<file path="src/rtl/zzseq.sv">
// Job sequencer for the bit-serial matrix-vector unit: walks tiles and zig-zag
// bit-plane pairs, turning zig-zag offsets into absolute weight/data plane addresses.
module zzseq #(
   parameter int unsigned BWADDR = 21,
   parameter int unsigned BPREC  = 4,
   parameter int unsigned BCNT   = 16
) (
   input  logic              clk,
   input  logic              rst_n,
   input  logic              start,
   input  logic [BPREC-1:0]  pw,
   input  logic [BPREC-1:0]  pd,
   input  logic [BWADDR-1:0] wbase,
   input  logic [BWADDR-1:0] dbase,
   input  logic [BCNT-1:0]   ntiles,
   output logic              busy,
   output logic              done,
   output logic              step,
   output logic              clr,
   input  logic [BPREC-1:0]  offw,
   input  logic [BPREC-1:0]  offd,
   input  logic              sh,
   output logic              addr_vld,
   input  logic              addr_rdy,
   output logic [BWADDR-1:0] waddr,
   output logic [BWADDR-1:0] daddr,
   output logic              diag,
   output logic              tlast,
   output logic              jlast
);

   localparam int unsigned BPAIR = 2 * BPREC;
   localparam logic [BPAIR-1:0] PONE = BPAIR'(1);
   localparam logic [BCNT-1:0]  TONE = BCNT'(1);

   typedef enum logic [1:0] {IDLE, RUN, DONE} state_t;

   state_t            state;
   logic [BPREC-1:0]  pw_r, pd_r;
   logic [BWADDR-1:0] wbase_r, dbase_r;
   logic [BWADDR-1:0] wtile, dtile;
   logic [BCNT-1:0]   ntiles_r, tcnt;
   logic [BPAIR-1:0]  prod_r, pcnt;
   logic              hold;
   logic              busy_r, done_r, vld_r;
   logic              accept;
   logic [BPAIR-1:0]  prod_next;

   assign prod_next = BPAIR'(pw) * BPAIR'(pd);
   assign accept    = vld_r & addr_rdy;

   assign step     = accept;
   assign clr      = (state != RUN);
   assign busy     = busy_r;
   assign done     = done_r;
   assign addr_vld = vld_r;

   // Gated by vld so a stale pcnt/prod after a job never shows up as tlast in IDLE.
   assign tlast = vld_r & (pcnt == prod_r - PONE);
   assign jlast = tlast & (tcnt == ntiles_r - TONE);
   // hold covers the cycles where the zig-zag unit has already dropped sh during a stall.
   assign diag  = (pcnt == '0) | sh | hold;

   assign waddr = wbase_r + wtile + BWADDR'(offw);
   assign daddr = dbase_r + dtile + BWADDR'(offd);

   always_ff @(posedge clk or negedge rst_n) begin
      if (!rst_n) begin
         state    <= IDLE;
         pw_r     <= '0;
         pd_r     <= '0;
         wbase_r  <= '0;
         dbase_r  <= '0;
         ntiles_r <= '0;
         prod_r   <= '0;
         pcnt     <= '0;
         tcnt     <= '0;
         wtile    <= '0;
         dtile    <= '0;
         hold     <= 1'b0;
         busy_r   <= 1'b0;
         done_r   <= 1'b0;
         vld_r    <= 1'b0;
      end else begin
         case (state)
            IDLE: begin
               done_r <= 1'b0;
               if (start) begin
                  pw_r     <= pw;
                  pd_r     <= pd;
                  wbase_r  <= wbase;
                  dbase_r  <= dbase;
                  ntiles_r <= ntiles;
                  prod_r   <= prod_next;
                  pcnt     <= '0;
                  tcnt     <= '0;
                  wtile    <= '0;
                  dtile    <= '0;
                  hold     <= 1'b0;
                  if (ntiles == '0 || pw == '0 || pd == '0) begin
                     state  <= DONE;
                     done_r <= 1'b1;
                  end else begin
                     state  <= RUN;
                     busy_r <= 1'b1;
                     vld_r  <= 1'b1;
                  end
               end
            end
            RUN: begin
               if (accept) begin
                  hold <= 1'b0;
                  if (tlast) begin
                     pcnt  <= '0;
                     tcnt  <= tcnt + TONE;
                     wtile <= wtile + BWADDR'(pw_r);
                     dtile <= dtile + BWADDR'(pd_r);
                     if (jlast) begin
                        state  <= DONE;
                        busy_r <= 1'b0;
                        vld_r  <= 1'b0;
                        done_r <= 1'b1;
                     end
                  end else begin
                     pcnt <= pcnt + PONE;
                  end
               end else if (sh) begin
                  hold <= 1'b1;
               end
            end
            DONE: begin
               done_r <= 1'b0;
               state  <= IDLE;
            end
            default: begin
               state  <= IDLE;
               busy_r <= 1'b0;
               vld_r  <= 1'b0;
               done_r <= 1'b0;
            end
         endcase
      end
   end

endmodule

</file>
<file path="config.mk">
export PLATFORM = ihp-sg13g2
export DESIGN_NAME = zzseq
export DESIGN_NICKNAME = d
export VERILOG_FILES = /design/src/rtl/zzseq.sv
export SDC_FILE = /design/constraint.sdc
export NUM_CORES = 1
export LEC_CHECK = 0
export ABC_CLOCK_PERIOD_IN_PS = 2400
export BUFFER_PORTS_ARGS = -buffer_cell sg13g2_buf_4
export CAP_MARGIN = 20
export CORE_ASPECT_RATIO = 0.8
export CORE_MARGIN = 18
export CORE_UTILIZATION = 50
export DETAILED_ROUTE_END_ITERATION = 16
export MAX_ROUTING_LAYER = Metal4
export PLACE_DENSITY_LB_ADDON = 0.1
export SYNTH_ARGS = -nofsm -noshare
export SYNTH_HDL_FRONTEND = slang
export SYNTH_SLANG_ARGS = --single-unit
export TNS_END_PERCENT = 1
</file>
<file path="constraint.sdc">
create_clock -name clk -period 2.4 [get_ports clk]
set_input_delay 0.12 -clock clk [delete_from_list [all_inputs] [get_ports clk]]
set_output_delay 0.12 -clock clk [all_outputs]
set_load 0.05 [all_outputs]
</file>
==> results.env <==
DRC=0
AREA_GROWTH_PCT=26.6
PLACE_HPWL_UM=30600
CLK_LATENCY_NS=0.37
ANTENNA_FOUND_INITIAL=0
YOSYSTOPAREACELL='dfrbpq_1'
POST_DRT_WL_PER_CELL_UM=23.9
DIE_WIDTH_UM=259
WORST_SETUP_PATH_START_KIND='flop'
TAPCELLCOUNT=0
CTS.REPORTEDPATHS.CLKPINSLEW_NS=0.03
SYNTH.FF_LATCH_COUNT=145
INST_COUNT_DP=1503
CTS_TREE='done'
ROWS=46
SETUP_WS_NS=-0.352
TIMING.FINAL.HOLD_VIOLATIONS=0
VIAS=10000
LAYOUT.CORE_UTILIZATION_PCT=64.9
DIE_Y_UM=214
CRIT_PATH_MAX_INCR_DELAY_NS=0.19
CRITICAL-PATH-SLOWEST-CELL='dfrbpq_2'
SYN-NUM-NETS=1445
OUTCOME='finished, violations left'
ACHIEVABLE-FREQUENCY_MHz=363
CTS_SINKS=145
YOSYSUNIQUECELLTYPES=38
INITIAL_CORE_UTIL_PCT=51.2
POWER_DENSITY_nW_PER_UM2=258
CAP_VIOL_MAX_COUNT=0
FIN_CELLS=1686
AVGVIACOUNTPERCELL=5.94
NUMBER_OF_NETS_IN_THE_LAYOUT=1752
LEAKAGE_nW=1030
CRITICAL_PATH_CELL_LIST='xnor2_1 > xnor2_1 > buf_2 > nor2_2 > o21ai_1 > buf_2 > a221oi_1 > buf_2 > nor3_1 > nor4_1 > a21o_1 > a21oi_2 > o21ai_1 > o21ai_1 > a221oi_1 > xnor2_1 > buf_8'
FINAL.SETUP_SKEW_NS=0.00821
CP_CAPTURE_TYPE='output pin'
SYNTH-SEQ-AREA-SHARE_PCT=35.9
DETAILEDROUTE.FIRSTITERATIONVIOLATIONS=426
DRT_WL_TOTAL_UM=40400
PLACEABLECOREAREA_UM2=38600
VIOLATIONS='max-fanout violations, negative setup slack'
HOLD_PATH_CLASS='in2reg'
REPORT.FINAL.SLEW_VIOL_COUNT=0
POST_ROUTE_CELLS_DRIVE_ABOVE_1_SHARE_PCT=15.4
FINALCRITPERIODSHARE_PCT=115
FP.DIEAREA_UM2=55300
CTS_MADE_BUFFERS=49
SYNTH_CELLS=1366
SYN-CELL-AREA_UM2=19800
CRIT_PATH_MAX_FANOUT=4
PIN_COUNT=129
GRT_PASS1_VIAS=10600
NUMBER_OF_ANTENNA_DIODES=0
FINAL_ANTENNA_NET_COUNT=0
LARGEST_NET_DEGREE_AT_THE_START_OF_GLOBAL_ROUTING=17
CLOCKBUFFERDEPTH=3
FINAL.MIN_CLOCK_PERIOD_NS=2.75
CRITPATHARRIVALTIME_NS=2.63
YOSYSWARNINGS=1
PORT_BUFFERS=128
WIRE_LENGTH_OF_THE_FIRST_GLOBAL_ROUTING_PASS_UM=65000
SYNTH.TOP_CELLS.BY_AREA='dfrbpq_1, xnor2_1, mux2_1'
GRT.OVERFLOW.TOTAL=0
GR-USAGE-ALL-LAYERS_PCT=13.3
MAXSLEWHEADROOM_PCT=87.2
UNREPAIRED_SETUP_ENDPOINTS_AFTER_GLOBAL_ROUTING='yes'
POST_SYNTH.CELL_AREA_AVG_UM2=14.5
FANOUT_VIOLATIONS=1
CLOCKROOTBUFFER='buf_8'
CRIT_REQUIRED_NS=2.28
SETUP_VIOLATIONS=14
VDD_IR_DROP_MAX_uV=12800
ROUTABILITYCONGESTION=0.622
DRT-PASS1-ITER-COUNT=5
POST-SYNTH-TOP-AREA-FRACTION_PCT=35.9
TIGHTEST_SLEW_NS=0.322
POSTSYNTH.TOPFLOPCELL='dfrbpq_1'
PATH_CLASS='reg2out'
CTS_HTREE_LEVELS=5
path summary, 6_finish.rpt:
path,startpoint,to,slack (ns),cells after the start
worst min-delay path,start,state[1],0.02,4
worst min register to register,prod_r[6],prod_r[6],0.30,2
worst max-delay path,wbase_r[2],waddr[20],-0.35,17
min in group asynchronous,rst_n,wbase_r[13],0.33,2
max in group asynchronous,rst_n,ntiles_r[0],1.32,5
worst max register to register,prod_r[2],tcnt[15],0.15,13
stage by stage:
| stage | power (mW) | setup WS (ns) | hold slack, ns | TNS (ns) | instance area [um^2] |
|---|---|---|---|---|---|
| 4_1_cts | 6.49 | -0.234 | 0.00263 | -1.78 | 24800 |
| 3_5_place_dp | 3.51 | -0.0399 | 0.292 | -0.0399 | 21700 |
| 2_1_floorplan | 3.36 | -0.0715 | 0.216 | -0.114 | 19800 |
| 3_3_place_gp | 3.51 | 0.0529 | 0.287 | 0 | 21700 |
| 6_report | 6.47 | -0.352 | 0.0219 | -2.13 | 25100 |
| 5_1_grt | 6.65 | -0.553 | 0.00528 | -5.92 | 25100 |
cells by family (layout without fill, tap and decap cells):
kind of cell | count (synthesis) | in the layout | synth area share [%]
flip-flops | 145 | 145 | 35.9
buffers and inverters | 153 | 473 | 5.56
XOR/XNOR | 204 | 204 | 15.0
multiplexers | 82 | 82 | 7.51
AO/OA/AOI/OAI | 258 | 258 | 12.9
AND/OR/NAND/NOR | 524 | 524 | 23.2
layout make-up:
cell class / instances / area (um^2)
inverters: 39 / 212
fillers: 1953 / 13600
multi-input cells: 1068 / 11700
clock buffers: 49 / 1500
clock inverters: 15 / 81.6
flip-flops and latches: 145 / 7130
repair buffers: 370 / 4460
registers in the layout, summed over array words and instances, names as in the netlist, 2 cells and up:
name,cells
ntiles_r,16
prod_r,8
pd_r,4
tcnt,16
pw_r,4
wtile,21
state,2
dtile,21
dbase_r,21
pcnt,8
wbase_r,21
cells in the mapped netlist, types with 9 or more instances:
| cell | instances |
|---|---|
| buf_1 | 99 |
| a21oi_1 | 78 |
| inv_1 | 39 |
| nor3_1 | 29 |
| o21ai_1 | 125 |
| mux2_1 | 82 |
| and2_1 | 37 |
| or2_1 | 22 |
| nand4_1 | 18 |
| nor2b_1 | 18 |
| nand2b_1 | 25 |
| nand3_1 | 34 |
| a22oi_1 | 13 |
| buf_2 | 12 |
| a221oi_1 | 15 |
| nand3b_1 | 9 |
| dfrbpq_1 | 145 |
| nor2_1 | 132 |
| nor4_1 | 19 |
| a21o_1 | 25 |
| xnor2_1 | 127 |
| nand2_1 | 141 |
| xor2_1 | 77 |
report_power, final:
group                  switching, mW  internal [mW]
clock                          0.904           1.99
sequential     0.0000000000000000351           3.24
combinational                  0.152          0.186
layer usage:
layer	part of all wire [%]	GRT usage (%)	vias to the layer above	wire, um
Metal1	-	-	5342	-
Metal5	0	-	-	0
Metal2	52	22.5	4474	20800
Metal4	2.7	0.258	0	1090
Metal3	46	16.4	202	18500
cell usage in the layout, fill, tap and decap left out, types with 18 or more instances in the layout:
cell type	n
buf_1	154
nand2_1	139
nor2_1	129
dfrbpq_1	129
xnor2_1	127
o21ai_1	125
buf_4	113
mux2_1	82
xor2_1	77
a21oi_1	72
dlygate4sd3_1	62
buf_8	55
inv_1	54
and2_1	36
nand3_1	34
nor3_1	28
nand2b_1	25
a21o_1	23
or2_1	22
buf_2	19
nor2b_1	18
nor4_1	18
nand4_1	18
timing repair:
item | in CTS | in global routing
setup buffers | 50 | 12
pin swaps | 43 | 40
endpoints found under the hold margin | 62 | 0
hold buffers | 62 | 0
gates resized for setup | 31 | 33
endpoints found under the setup margin | 14 | 28
worst max-delay path: cells and delay by family, from the launching register on:
kind | cells | cell delay, ns
xor+xnor | 3 | 0.38
simple gates | 3 | 0.27
flops | 1 | 0.19
compound gates | 7 | 0.92
buf+inv | 4 | 0.48
(Power assumes the default switching activity.)
